### src/rtl/alu_shift_sequencer_if.sv
// Request/ALU-feedback bundle for alu_shift_sequencer.
// The slave modport is the sequencer; the master modport is the control unit plus the ALU.
interface alu_shift_sequencer_if #(
  parameter int DATA_W = 32,
  parameter int CNT_W  = 5
);
  logic              Start;
  logic [2:0]        Op;
  logic [DATA_W-1:0] Data;
  logic [CNT_W-1:0]  Amount;
  logic [DATA_W-1:0] ALUOut;
  logic [DATA_W-1:0] ALU_A;
  logic [4:0]        ALU_FunSel;
  logic              ALU_WF;
  logic              Busy;
  logic              Done;
  logic              Err;
  logic [DATA_W-1:0] Result;

  modport master (
    output Start, Op, Data, Amount, ALUOut,
    input  ALU_A, ALU_FunSel, ALU_WF, Busy, Done, Err, Result
  );
  modport slave (
    input  Start, Op, Data, Amount, ALUOut,
    output ALU_A, ALU_FunSel, ALU_WF, Busy, Done, Err, Result
  );
endinterface

### src/rtl/alu_shift_sequencer.sv
// Breaks a "shift by N" request into N single-bit ALU shift steps, feeding ALUOut back each cycle.
// Optional SHIFT_SEQ_EARLY_EXIT_EN: LSL/LSR stop as soon as the working value reaches zero.
module alu_shift_sequencer #(
  parameter int DATA_W = 32,
  parameter int CNT_W  = 5
) (
  input  logic                 Clock,
  input  logic                 Reset,
  alu_shift_sequencer_if.slave bus
);
  typedef enum logic [1:0] {IDLE, SHIFT, DONE} state_t;

  localparam logic [2:0] OP_LSL = 3'd0;
  localparam logic [2:0] OP_LSR = 3'd1;
  localparam logic [2:0] OP_ASR = 3'd2;
  localparam logic [2:0] OP_CSL = 3'd3;
  localparam logic [2:0] OP_CSR = 3'd4;
  localparam logic [4:0] FS_IDLE = 5'b1_0000;

  state_t            state_q, state_d;
  logic [DATA_W-1:0] work_q, work_d;
  logic [DATA_W-1:0] result_q, result_d;
  logic [CNT_W-1:0]  cnt_q, cnt_d;
  logic [2:0]        op_q, op_d;
  logic              err_q, err_d;
  logic [3:0]        code;
  logic              last_step;

  always_comb begin
    code = 4'b1011;
    case (op_q)
      OP_LSL:  code = 4'b1011;
      OP_LSR:  code = 4'b1100;
      OP_ASR:  code = 4'b1101;
      OP_CSL:  code = 4'b1110;
      OP_CSR:  code = 4'b1111;
      default: code = 4'b1011;
    endcase
  end

  always_comb begin
    last_step = (cnt_q == CNT_W'(1));
`ifdef SHIFT_SEQ_EARLY_EXIT_EN
    // Zero stays zero under logical shifts, so the remaining steps cannot change Result.
    if ((op_q == OP_LSL || op_q == OP_LSR) && bus.ALUOut == '0)
      last_step = 1'b1;
`endif
  end

  always_comb begin
    state_d        = state_q;
    work_d         = work_q;
    result_d       = result_q;
    cnt_d          = cnt_q;
    op_d           = op_q;
    err_d          = 1'b0;
    bus.ALU_A      = '0;
    bus.ALU_FunSel = FS_IDLE;
    bus.ALU_WF     = 1'b0;
    case (state_q)
      IDLE: begin
        if (bus.Start) begin
          if (bus.Op <= OP_CSR) begin
            work_d = bus.Data;
            if (bus.Amount != '0) begin
              cnt_d   = bus.Amount;
              op_d    = bus.Op;
              state_d = SHIFT;
            end else begin
              // Result is loaded on entry to DONE so it is valid alongside the Done pulse.
              result_d = bus.Data;
              state_d  = DONE;
            end
          end else begin
            err_d = 1'b1;
          end
        end
      end
      SHIFT: begin
        bus.ALU_A      = work_q;
        bus.ALU_WF     = 1'b1;
        bus.ALU_FunSel = {1'b1, code};
        work_d         = bus.ALUOut;
        cnt_d          = cnt_q - CNT_W'(1);
        if (last_step) begin
          result_d = bus.ALUOut;
          state_d  = DONE;
        end
      end
      DONE:    state_d = IDLE;
      default: state_d = IDLE;
    endcase
  end

  always_ff @(posedge Clock) begin
    if (Reset) begin
      state_q  <= IDLE;
      work_q   <= '0;
      result_q <= '0;
      cnt_q    <= '0;
      op_q     <= '0;
      err_q    <= 1'b0;
    end else begin
      state_q  <= state_d;
      work_q   <= work_d;
      result_q <= result_d;
      cnt_q    <= cnt_d;
      op_q     <= op_d;
      err_q    <= err_d;
    end
  end

  assign bus.Busy   = (state_q == SHIFT);
  assign bus.Done   = (state_q == DONE);
  assign bus.Err    = err_q;
  assign bus.Result = result_q;
endmodule

### src/flat_wrapper.sv
// flat-port wrapper written by rule: the top's interface ports become plain ports
module alu_shift_sequencer_flat 
#(
  parameter int DATA_W = 32,
  parameter int CNT_W  = 5
)
  (Clock, Reset, bus_Start, bus_Op, bus_Data, bus_Amount, bus_ALUOut, bus_ALU_A, bus_ALU_FunSel, bus_ALU_WF, bus_Busy, bus_Done, bus_Err, bus_Result);
  alu_shift_sequencer_if #(.DATA_W(DATA_W), .CNT_W(CNT_W)) bus_i ();
  input  logic Clock;
  input  logic Reset;
  input wire logic [$bits(bus_i.Start)-1:0] bus_Start;
  input wire logic [$bits(bus_i.Op)-1:0] bus_Op;
  input wire logic [$bits(bus_i.Data)-1:0] bus_Data;
  input wire logic [$bits(bus_i.Amount)-1:0] bus_Amount;
  input wire logic [$bits(bus_i.ALUOut)-1:0] bus_ALUOut;
  output wire logic [$bits(bus_i.ALU_A)-1:0] bus_ALU_A;
  output wire logic [$bits(bus_i.ALU_FunSel)-1:0] bus_ALU_FunSel;
  output wire logic [$bits(bus_i.ALU_WF)-1:0] bus_ALU_WF;
  output wire logic [$bits(bus_i.Busy)-1:0] bus_Busy;
  output wire logic [$bits(bus_i.Done)-1:0] bus_Done;
  output wire logic [$bits(bus_i.Err)-1:0] bus_Err;
  output wire logic [$bits(bus_i.Result)-1:0] bus_Result;
  assign bus_i.Start = bus_Start;
  assign bus_i.Op = bus_Op;
  assign bus_i.Data = bus_Data;
  assign bus_i.Amount = bus_Amount;
  assign bus_i.ALUOut = bus_ALUOut;
  assign bus_ALU_A = bus_i.ALU_A;
  assign bus_ALU_FunSel = bus_i.ALU_FunSel;
  assign bus_ALU_WF = bus_i.ALU_WF;
  assign bus_Busy = bus_i.Busy;
  assign bus_Done = bus_i.Done;
  assign bus_Err = bus_i.Err;
  assign bus_Result = bus_i.Result;
  alu_shift_sequencer #(.DATA_W(DATA_W), .CNT_W(CNT_W)) u_core (.Clock(Clock), .Reset(Reset), .bus(bus_i));
endmodule
### config.mk
export PLATFORM = asap7
export DESIGN_NAME = alu_shift_sequencer_flat
export DESIGN_NICKNAME = d
export VERILOG_FILES = /design/src/rtl/alu_shift_sequencer_if.sv /design/src/rtl/alu_shift_sequencer.sv /design/src/flat_wrapper.sv
export SDC_FILE = /design/constraint.sdc
export NUM_CORES = 1
export LEC_CHECK = 0
export ABC_AREA = 0
export BUFFER_PORTS_ARGS = -buffer_cell BUFx2_ASAP7_75t_R
export CELL_PAD_IN_SITES_DETAIL_PLACEMENT = 0
export CELL_PAD_IN_SITES_GLOBAL_PLACEMENT = 1
export CORE_ASPECT_RATIO = 0.9
export CORE_UTILIZATION = 42
export CORNER = BC
export DETAILED_ROUTE_END_ITERATION = 7
export GPL_ROUTABILITY_DRIVEN = 0
export PLACE_DENSITY = 0.86
export REMOVE_ABC_BUFFERS = 1
export SETUP_SLACK_MARGIN = 40.0
export SYNTH_ARGS = -nofsm -noshare
export SYNTH_HDL_FRONTEND = slang
export SYNTH_SLANG_ARGS = --single-unit
### constraint.sdc
# times in ps, capacitances in fF
create_clock -name Clock -period 300 [get_ports Clock]
set_clock_uncertainty 10 [all_clocks]
set_input_delay 15 -clock Clock [delete_from_list [all_inputs] [get_ports Clock]]
set_output_delay 15 -clock Clock [all_outputs]
set_load 1 [all_outputs]
# --- Word level (Yosys, flattened, before mapping) ---
# Index checks and enable logic that the tools add are counted.
# Widths: inputs -> output; s select.
word_totals:
  regBits: 75
  input_bits: 75
  out_inout_bits: 73
  elab_cells: 53
classes:
  addsub: 1
  magnitude_cmp: 1
  n_eq_ne: 12
  n_mux: 22
  n_bitwise: 2
  n_reduce_logical: 9
ops:
  columns: ["op", "n"]
  rows:
  - ["$mux 32", 7]
  - ["$pmux 32 s2", 2]
  - ["$mux 5", 3]
  - ["$pmux 3 s4", 1]
  - ["$pmux 5 s2", 1]
  - ["$mux 2", 4]
  - ["$reduce_and 4->1", 2]
  - ["$eq 3x2->1 const B", 2]
  - ["$ne 2x1->1 const B", 3]
  - ["$reduce_and 3->1", 2]
  - ["$eq 5x1->1 const B", 1]
  - ["$reduce_and 5->1", 1]
  - ["$reduce_bool 5->1", 1]
  - ["$sub 5x1->5 const B", 1]
  - ["$mux 4", 1]
  - ["$ne 2x2->1 const B", 2]
  - ["$pmux 2 s2", 1]
  - ["$eq 3x1->1 const B", 1]
  - ["$eq 3x3->1 const B", 1]
  - ["$le 3x3->1 const B", 1]
  - ["$reduce_or 3->1", 1]
  - ["$eq 2x1->1 const B", 1]
  - ["$eq 2x2->1 const B", 1]
  - ["$logic_not 2->1", 1]
  - ["3 further kinds", 5]

# --- Longest topological paths before layout ---
# Gate-level depths: netlist (run 1).
logic_depth:
  depth_word: 5
  mapped_depth: 8
  depth_no_buf: 6

# --- Least setup slack after synthesis (run 1) ---
# OpenSTA, ideal clock, no wires.
synth_path:
  path_type: "reg2out"
  startpoint: "register u_core.state_q[0]"
  endpoint: "output bus_ALU_A[10]"
  t_arrival_ps: 174.4
  required_ps: 275.0
  slack_ps: 100.6
  stages_incl_launch_ff: 7
  path_buffers: 3
  path_cell_list: "DFFHQNx1 > INVx2 > NAND2x1 > BUFx2 > BUFx2 > BUFx2 > NOR2x1"
synth_via:
  elab_chain_len: 2
synth_rtl:
  columns: ["element", "line_no", "text"]
  rows:
  - ["start, declared", "alu_shift_sequencer.sv:20", "state_t state_q, state_d;"]
  - ["start signal, assigned", "alu_shift_sequencer.sv:104", "state_q <= state_d;"]
  - ["$eq 2x1->1", "alu_shift_sequencer.sv:60", "case (state_q)"]
  - ["$mux 32", "alu_shift_sequencer.sv:60", null]
  - ["end, declared", "flat_wrapper.sv:16", "output wire logic [$bits(bus_i.ALU_A)-1:0] bus_ALU_A;"]
# No other way between the ends.

# --- Worst setup path after layout (run 1) ---
layout_path:
  startpoint: "register u_core.state_q[1]"
  endpoint: "output bus_ALU_A[11]"
# Same word-level chain as after synthesis.

==> metrics, run 1 <==
detailed-router iteration count before antenna repair 4; Die Footprint 179.5 µm²; average wire length per cell after detail routing 1.781 µm; power density of the placed cells 13510 nW/µm²; Finished Core Util 56.90%; data required time of the worst path 275 ps; RSZ-0062 raised after global routing no; number of instances in the placed design 632; cell count after synthesis 439; growth of design area from synthesis to finish 31.12%; M3 WL post-DR 548 µm; number of top-level pins 148; share of the clock period used by the worst path after layout 82.23%; width of the die 14.01 µm; number of maximum-capacitance constraint violations 0; area used by multi-input combinational logic 27.50 µm²; final hold violations 0; Core Box Area 125.7 µm²; leading post-synthesis cells by cell area DFFHQNx1_ASAP7_75t_R 40%, OA211x2_ASAP7_75t_R 13%, NAND2x1_ASAP7_75t_R 10%; register area 21.87 µm²; placement row count 39; library cell with the largest summed area after synthesis DFFHQNx1_ASAP7_75t_R; commonest non-fill, non-tap cells in the layout 208 x BUFx2_ASAP7_75t_R, 75 x DFFHQNx1_ASAP7_75t_R, 63 x NAND2x1_ASAP7_75t_R; fraction of synthesized cell area taken by the top area cell type 40.11%; total number of H-tree levels 3; share of post-route cells with drive strength above 1 48.65%; Synth Flop Type DFFHQNx1_ASAP7_75t_R; final wirelength 1259 µm; flip-flop and latch count after synthesis 75; DRT iter0 DRCs 141; total routing usage reported by global routing 8.607%; routed vias 4588; root buffer selected by CTS BUFx4_ASAP7_75t_R; CTS tree built; Layout Nets 701; vertical die dimension 12.81 µm; non-filler instance count after layout 707; number of fillers in the final layout 683; most frequent standard cell in the layout excluding fill and tap cells BUFx2_ASAP7_75t_R; wire length of the first global-routing pass 2003 µm; Critical Path AT 222 ps; outcome completed; post-route ant nets 0; async set or reset register ratio after synthesis 0%; Num Clock Sinks 75; Starting Density 43.39%; post-route setup TNS 0 ps; transition time at the pin with the least slew margin 90.72 ps; number of global-route vias before repair 4436; overflow left after global routing 0; FF-to-FF setup slack 67 ps; CP endpoint kind output port; type of the worst setup path register to output port; M4 wire length 150 µm; path type of the worst min-delay path input port to register; clock-pin slew of the registers on the worst-case setup and hold paths 17 ps; min Tclk post-route 246.7 ps; worst-skew pair later-pin latency 46 ps; maximum frequency from static timing analysis 4.054 GHz; summed instance area of the synthesized netlist 54.53 µm²; smallest setup slack after layout 53.31 ps; minimum setup slack after placement 64.69 ps; Setup Buffers After CTS 0; count of buffers inserted at the top-level ports 146; number of antenna diodes 0; leakage power figure 0.04360 µW; type of element launching the critical path register; uppermost metal layer occupied by signal nets M5; Syn Area/Cell 0.1242 µm²; Worst IR Drop VDD 3397 µV; wire length on M2 492 µm; Max Buffers Root-to-Sink 2; final setup vio count 0; Via-to-Cell Ratio 6.489; slew margin rel. 71.65%; DRC violations left 0; CTS buffer count 9; largest fanout on the critical path 40; largest net degree at the start of global routing 44; sequential fraction of the synthesis area 40.11%; post-synthesis cell type count 26; final max-slew violation count 0; YS warnings 1; DPL Wire Length 864.5 µm
[cells by family after synthesis]
logic type	share of synthesized area, %
other	0.08021
xor gates and xnor gates	0.2941
buffers and inverters	9.545
and+or+nand+nor	24.84
DFF	40.11
AOI/OAI and AO/OA	25.13
[routing by layer]
layer / global-route usage (%) / up-vias
M1: - / 1862
M2: 19.81 / 2328
M3: 15.69 / 310
M4: 3.229 / 88
M5: 3.759 / 0
M6: 0 / 0
M7: 0 / -
[path summary, 6_finish.rpt]
path / startpoint / endpoint / cells past startpoint
worst max-delay path: u_core.state_q[1]$_SDFFE_PP0P_ / bus_ALU_A[11] / 5
worst min-delay path: bus_ALUOut[29] / u_core.bus.Result[29]$_SDFFE_PP0P_ / 4
worst max register to register: u_core.state_q[0]$_SDFFE_PP0P_ / u_core.cnt_q[0]$_SDFFE_PP0P_ / 6
worst min register to register: u_core.bus.Result[19]$_SDFFE_PP0P_ / u_core.bus.Result[19]$_SDFFE_PP0P_ / 1
[where the power goes]
| part | switching, µW | leakage (µW) | internal (µW) |
|---|---|---|---|
| registers | 27.0 | 0.0122 | 420 |
| clock network | 124 | 0.00159 | 158 |
| logic | 111 | 0.0298 | 125 |
[layout make-up]
type | instances | share of cell area [%]
multi-input combinational | 281 | 38.46
inverter | 41 | 2.529
sequential | 75 | 30.59
timing repair buffer | 217 | 22.53
tie | 1 | 0.06117
clock buffer | 14 | 2.651
tap | 78 | 3.181
[worst max-delay path: stages (launching register included)]
cell and delay (ps):
DFFHQNx1_ASAP7_75t_R 39, BUFx5_ASAP7_75t_R 35, NAND2x2_ASAP7_75t_R 20, BUFx4f_ASAP7_75t_R 35, NOR2x1_ASAP7_75t_R 16, BUFx2_ASAP7_75t_R 18
[stage by stage]
step           cell area [µm²]  hold WS, ps  total power (µW)
2_1_floorplan            51.13      -0.2656             631.4
3_3_place_gp             65.07        22.91             675.4
3_5_place_dp             65.07        23.04             677.0
4_1_cts                  71.08     0.009041             968.6
5_1_grt                  71.50       0.2251             995.2
6_report                 71.50        2.364             965.8
[flip-flops by register name, summed over array words and instances (netlist names)]
| signal | cells |
|---|---|
| u_core.bus.Result | 32 |
| u_core.work_q | 32 |
| u_core.cnt_q | 5 |
| u_core.op_q | 3 |
| u_core.state_q | 2 |
| u_core.bus.Err | 1 |
[synthesized netlist by cell type, types with 2 or more instances]
cell,n
INVx1_ASAP7_75t_R,40
AND4x1_ASAP7_75t_R,2
NAND2x1_ASAP7_75t_R,64
AO21x1_ASAP7_75t_R,40
DFFHQNx1_ASAP7_75t_R,75
BUFx2_ASAP7_75t_R,29
AOI21x1_ASAP7_75t_R,6
BUFx3_ASAP7_75t_R,8
BUFx6f_ASAP7_75t_R,4
OA211x2_ASAP7_75t_R,61
AOI22x1_ASAP7_75t_R,3
OR3x1_ASAP7_75t_R,2
OR2x2_ASAP7_75t_R,2
AO32x1_ASAP7_75t_R,4
OA21x2_ASAP7_75t_R,4
OAI21x1_ASAP7_75t_R,8
AND3x1_ASAP7_75t_R,40
AND2x2_ASAP7_75t_R,3
NOR2x1_ASAP7_75t_R,37
[what timing repair did]
| item | 4_1_cts | 5_1_grt |
|---|---|---|
| resized for setup | 2 | 5 |
| endpoints found under the setup margin | 14 | 32 |
| endpoints found under the hold margin | 75 | 7 |
| hold buffers | 56 | 5 |
Power figures use the tool's default switching activity.
==> inputs of run 2 (changes only) <==
--- a/config.mk
+++ b/config.mk
@@ -10,11 +10,11 @@
 export CELL_PAD_IN_SITES_DETAIL_PLACEMENT = 0
 export CELL_PAD_IN_SITES_GLOBAL_PLACEMENT = 1
 export CORE_ASPECT_RATIO = 0.9
-export CORE_UTILIZATION = 42
+export CORE_UTILIZATION = 39
 export CORNER = BC
 export DETAILED_ROUTE_END_ITERATION = 7
 export GPL_ROUTABILITY_DRIVEN = 0
-export PLACE_DENSITY = 0.86
+export PLACE_DENSITY = 0.81
 export REMOVE_ABC_BUFFERS = 1
 export SETUP_SLACK_MARGIN = 40.0
 export SYNTH_ARGS = -nofsm -noshare
==> constraint.sdc (replaced) <==
# times in ps, capacitances in fF
create_clock -name Clock -period 230 [get_ports Clock]
set_clock_uncertainty 10 [all_clocks]
set_input_delay 11.5 -clock Clock [delete_from_list [all_inputs] [get_ports Clock]]
set_output_delay 11.5 -clock Clock [all_outputs]
set_load 1 [all_outputs]
==> metrics, run 2 (synthesis gave the netlist of run 1 again) <==
total routing usage reported by global routing 9.237%; placement row count 41; final max-slew violation count 0; total placed instance area 65.83 µm²; DRT iter0 DRCs 143; clock-pin slew of the registers on the worst-case setup and hold paths 18 ps; data required time of the worst path 260 ps; post-route setup TNS 0 ps; Worst IR Drop VDD 5595 µV; maximum frequency from static timing analysis 4.825 GHz; largest net degree at the start of global routing 55; logic depth of the worst register-to-register path 7; clock group share of total power 29.5%; M4 wire length 173 µm; min Tclk post-route 207.2 ps; post-route design area 80.76 µm²; width of the die 14.46 µm; Seq pwr share 42.1%; Starting Density 39.66%; Num Clock Sinks 75; post-route ant nets 0; power spent charging and discharging nets 387.6 µW; final wirelength 1518 µm; Via-to-Cell Ratio 6.580; post-layout total power 1383 µW; Die Footprint 191.2 µm²; worst-skew pair later-pin latency 47 ps; growth of design area from synthesis to finish 48.10%; routed vias 5185; commonest non-fill, non-tap cells in the layout 249 x BUFx2_ASAP7_75t_R, 74 x DFFHQNx1_ASAP7_75t_R, 61 x NAND2x1_ASAP7_75t_R, 61 x OA211x2_ASAP7_75t_R, 40 x AND3x1_ASAP7_75t_R; vertical die dimension 13.22 µm; Max Buffers Root-to-Sink 2; average wire length per cell after detail routing 1.926 µm; most frequent standard cell in the layout excluding fill and tap cells BUFx2_ASAP7_75t_R; number of antenna diodes 0; CTS tree built; CP endpoint kind register; leakage power figure 0.05374 µW; path type of the worst min-delay path input port to register; number of top-level pins 148; internal power 995.1 µW; type of the worst setup path register to register; slew margin rel. 72.37%; proportion of total power due to net switching 28.03%; number of global-route vias before repair 4799; capturing element of the worst setup path u_core.bus.Result[9]$_SDFFE_PP0P_; FF-to-FF setup slack 23 ps; transition time at the pin with the least slew margin 88.42 ps; root buffer selected by CTS BUFx4_ASAP7_75t_R; M3 WL post-DR 666 µm; total number of H-tree levels 3; Layout Nets 777; non-filler instance count after layout 788; RR Startpoint u_core.state_q[0]$_SDFFE_PP0P_; smallest hold slack 2.418 ps; DPL Wire Length 939.2 µm; share of the clock period used by the worst path after layout 90.10%; type of element launching the critical path register; final hold violations 0; CTS buffer count 9; power density of the placed cells 17120 nW/µm²; share of post-route cells with drive strength above 1 56.23%; DRC violations left 0; count of buffers inserted at the top-level ports 146; largest fanout on the critical path 11; Core Box Area 137.5 µm²; RSZ-0062 raised after global routing yes; number of maximum-capacitance constraint violations 0; number of instances in the placed design 642; detailed-router iteration count before antenna repair 3; critical path launch point u_core.state_q[0]$_SDFFE_PP0P_; wire length on M2 619 µm; outcome completed; wire length of the first global-routing pass 2321 µm; final setup vio count 0; endpoint of the worst-slack reg-to-reg timing path u_core.bus.Result[9]$_SDFFE_PP0P_; Critical Path AT 237 ps; overflow left after global routing 0; Logic pwr share 28.3%
-- run 2: cell types whose count changed in the layout (fill, tap and decap cells not counted), moves of 2 or more --
cell	previous run	this run
BUFx4f_ASAP7_75t_R	4	2
NAND2x1_ASAP7_75t_R	63	61
INVx3_ASAP7_75t_R	0	2
BUFx2_ASAP7_75t_R	208	249
BUFx12f_ASAP7_75t_R	0	6
INVx1_ASAP7_75t_R	40	38
BUFx6f_ASAP7_75t_R	1	11
NAND2x2_ASAP7_75t_R	1	3
BUFx10_ASAP7_75t_R	0	2
BUFx3_ASAP7_75t_R	6	22
NOR2x2_ASAP7_75t_R	0	9
NOR2x1_ASAP7_75t_R	37	28
-- run 2: critical path, cell delays in order (launching register included) --
cell	delay [ps]
DFFHQNx2_ASAP7_75t_R	52
INVx4_ASAP7_75t_R	9
BUFx3_ASAP7_75t_R	21
OR2x2_ASAP7_75t_R	20
AO21x2_ASAP7_75t_R	28
BUFx3_ASAP7_75t_R	19
BUFx6f_ASAP7_75t_R	16
OA211x2_ASAP7_75t_R	21
-- run 2: worst min-delay path by stage --
stage | slack, ps | from | depth (start not counted) | endpoint
finish | 2 | bus_Data[27] | 4 | u_core.work_q[27]$_SDFFE_PP0P_
global placement | 20 | Reset | 2 | u_core.state_q[0]$_SDFFE_PP0P_
global route | 0.02 | bus_Data[10] | 4 | u_core.work_q[10]$_SDFFE_PP0P_
detailed placement | 20 | Reset | 2 | u_core.state_q[0]$_SDFFE_PP0P_
CTS | 0.06 | bus_Data[26] | 4 | u_core.work_q[26]$_SDFFE_PP0P_
floorplan | -4 | Reset | 1 | u_core.state_q[0]$_SDFFE_PP0P_
-- run 2: final cells by class --
type / count / area [µm²]
inverter: 41 / 1.866
sequential: 75 / 21.88
clock inverter: 2 / 0.1458
tie: 1 / 0.04374
clock buffer: 13 / 1.983
timing repair buffer: 293 / 24.30
fill: 710 / 56.73
multi-input combinational: 281 / 28.14
tap: 82 / 2.391
-- run 2: metrics by stage --
stage / util, % / worst slack [ps]
3_3_place_gp: 47.88 / 22.01
3_5_place_dp: 47.88 / 19.31
5_1_grt: 58.74 / 16.05
2_1_floorplan: - / -300.1
6_report: 58.74 / 22.76
4_1_cts: 57.07 / 24.96
-- run 2: layer usage --
layer	vias to the layer above	global-route usage [%]	share of wire (%)
M7	-	0	0
M6	0	0	0
M2	2765	22.60	41
M3	338	16.10	44
M1	2015	-	-
M5	0	3.320	3.9
M4	67	3.706	11
-- run 2: power groups by stage --
stage | sequential [µW] | clock (µW) | combinational [µW]
3_5_place_dp | 598 | 0 | 293
5_1_grt | 585 | 425 | 407
3_3_place_gp | 597 | 0 | 292
4_1_cts | 581 | 411 | 368
6_report | 583 | 408 | 392
2_1_floorplan | 598 | 0 | 226
-- run 2: repair_timing --
action                                  in CTS  in global routing
cloned                                       4                  4
gates resized for setup                     37                 24
endpoints found under the setup margin      97                106
pin swaps                                    2                  1
hold buffers                               101                  8
setup buffers                               14                  0
hold endpoints to repair                    75                 12
==> inputs of run 3 (changes only) <==
==> constraint.sdc (replaced) <==
# times in ps, capacitances in fF
create_clock -name Clock -period 230 [get_ports Clock]
set_clock_uncertainty 10 [all_clocks]
set_input_delay 23 -clock Clock [delete_from_list [all_inputs] [get_ports Clock]]
set_output_delay 23 -clock Clock [all_outputs]
set_load 1 [all_outputs]
==> metrics, run 3 (synthesis gave the netlist of run 1 again) <==
outcome completed; DPL Wire Length 923.9 µm; leakage power figure 0.05469 µW; type of the worst setup path register to register; Core Box Area 137.5 µm²; Num Clock Sinks 75; total routing usage reported by global routing 9.505%; most frequent standard cell in the layout excluding fill and tap cells BUFx2_ASAP7_75t_R; power density of the placed cells 16320 nW/µm²; slowest CP cell DFFHQNx2_ASAP7_75t_R; root buffer selected by CTS BUFx4_ASAP7_75t_R; final max-slew violation count 0; RSZ-0062 raised after global routing yes; Logic pwr share 30.4%; Layout Nets 736; worst path cell trace INVx1, AO221x2, AO21x2, BUFx6f, BUFx12f, NAND2x1, OA211x2; clock-pin slew of the registers on the worst-case setup and hold paths 18 ps; power spent charging and discharging nets 399.9 µW; non-filler instance count after layout 748; min Tclk post-route 218.2 ps; CTS buffer count 9; share of the clock period used by the worst path after layout 94.87%; internal power 890.0 µW; final hold violations 0; proportion of total power due to net switching 31.00%; CTS tree built; area used by multi-input combinational logic 29.10 µm²; vertical die dimension 13.22 µm; DRC violations left 0; number of instances in the placed design 643; worst-skew pair later-pin latency 47 ps; maximum frequency from static timing analysis 4.583 GHz; largest fanout on the critical path 6; delay of the slowest cell on the worst path 57 ps; Critical Path AT 249 ps; transition time at the pin with the least slew margin 86.75 ps; placement row count 41; slew margin rel. 72.89%; wire length of the first global-routing pass 2313 µm; number of top-level pins 148; average wire length per cell after detail routing 2.023 µm; final setup vio count 0; type of element launching the critical path register; commonest non-fill, non-tap cells in the layout 184 x BUFx2_ASAP7_75t_R, 73 x DFFHQNx1_ASAP7_75t_R, 61 x OA211x2_ASAP7_75t_R; routed vias 4937; register area 21.90 µm²; count of buffers inserted at the top-level ports 146; clock group share of total power 24.4%; final wirelength 1513 µm; overflow left after global routing 0; growth of design area from synthesis to finish 45.00%; number of fillers in the final layout 710; Die Footprint 191.2 µm²; CP endpoint kind register; Max Buffers Root-to-Sink 2; number of maximum-capacitance constraint violations 0; largest net degree at the start of global routing 52; number of global-route vias before repair 4696; number of antenna diodes 0; Worst IR Drop VDD 4695 µV; Seq pwr share 45.3%; Starting Density 39.66%; smallest hold slack 3.746 ps; data required time of the worst path 260 ps; width of the die 14.46 µm; post-route ant nets 0; DRT iter0 DRCs 94; detailed-router iteration count before antenna repair 3; total number of H-tree levels 3; Via-to-Cell Ratio 6.600; share of post-route cells with drive strength above 1 55.26%; path type of the worst min-delay path input port to register
[run 3: final cells by class]
type | instances | area share (%)
inverter | 41 | 2.360
sequential | 75 | 27.70
tie | 1 | 0.05532
clock inverter | 5 | 0.5716
timing repair buffer | 251 | 28.08
tap | 82 | 3.024
clock buffer | 11 | 1.401
multi-input combinational | 282 | 36.81
[run 3: final timing paths]
check | startpoint | end | slack (ps) | cells after the start
worst min register to register | u_core.bus.Result[19]$_SDFFE_PP0P_ | u_core.bus.Result[19]$_SDFFE_PP0P_ | 26 | 1
worst min-delay path | bus_Data[22] | u_core.work_q[22]$_SDFFE_PP0P_ | 4 | 3
worst max register to register | u_core.state_q[1]$_SDFFE_PP0P_ | u_core.bus.Result[15]$_SDFFE_PP0P_ | 12 | 7
worst max-delay path | u_core.state_q[1]$_SDFFE_PP0P_ | u_core.bus.Result[15]$_SDFFE_PP0P_ | 12 | 7
[run 3: power by group through the flow]
stage               clock (µW)  combinational (µW)  sequential (µW)
finish                     314                 392              584
floorplan                    0                 226              598
global route               334                 408              586
CTS                        319                 378              583
detailed placement           0                 293              598
global placement             0                 291              598
[run 3: timing repair]
action,in CTS,in global routing
endpoints found under the setup margin,107,112
setup buffers,18,7
endpoints found under the hold margin,67,7
resized for setup,87,23
pin swaps,19,3
hold buffers,44,4
cloned,16,0
[run 3: per-stage QoR]
stage / utilization [%] / instance area (µm²) / power [µW] / TNS [ps] / setup WS [ps]
finish: 57.51 / 79.07 / 1290 / 0 / 11.80
CTS: 56.09 / 77.11 / 1279 / 0 / 16.67
global placement: 47.99 / 65.97 / 889.4 / 0 / 16.79
detailed placement: 47.99 / 65.97 / 890.9 / 0 / 11.19
global route: 57.51 / 79.07 / 1328 / 0 / 7.431
floorplan: - / 51.13 / 823.5 / -22033 / -300.1
[run 3: worst max-delay path, delay by kind of cell (launching register included)]
family          cells  cell delay, ps
flops               1              57
compound gates      3              80
buf+inv             3              50
simple gates        1               9
[run 3: routing by layer]
layer	global-route usage (%)	wire (µm)	vias up
M5	3.299	58	0
M1	-	-	1935
M7	0	0	-
M3	16.55	650	330
M2	22.55	616	2607
M4	4.762	187	65
M6	0	0	0
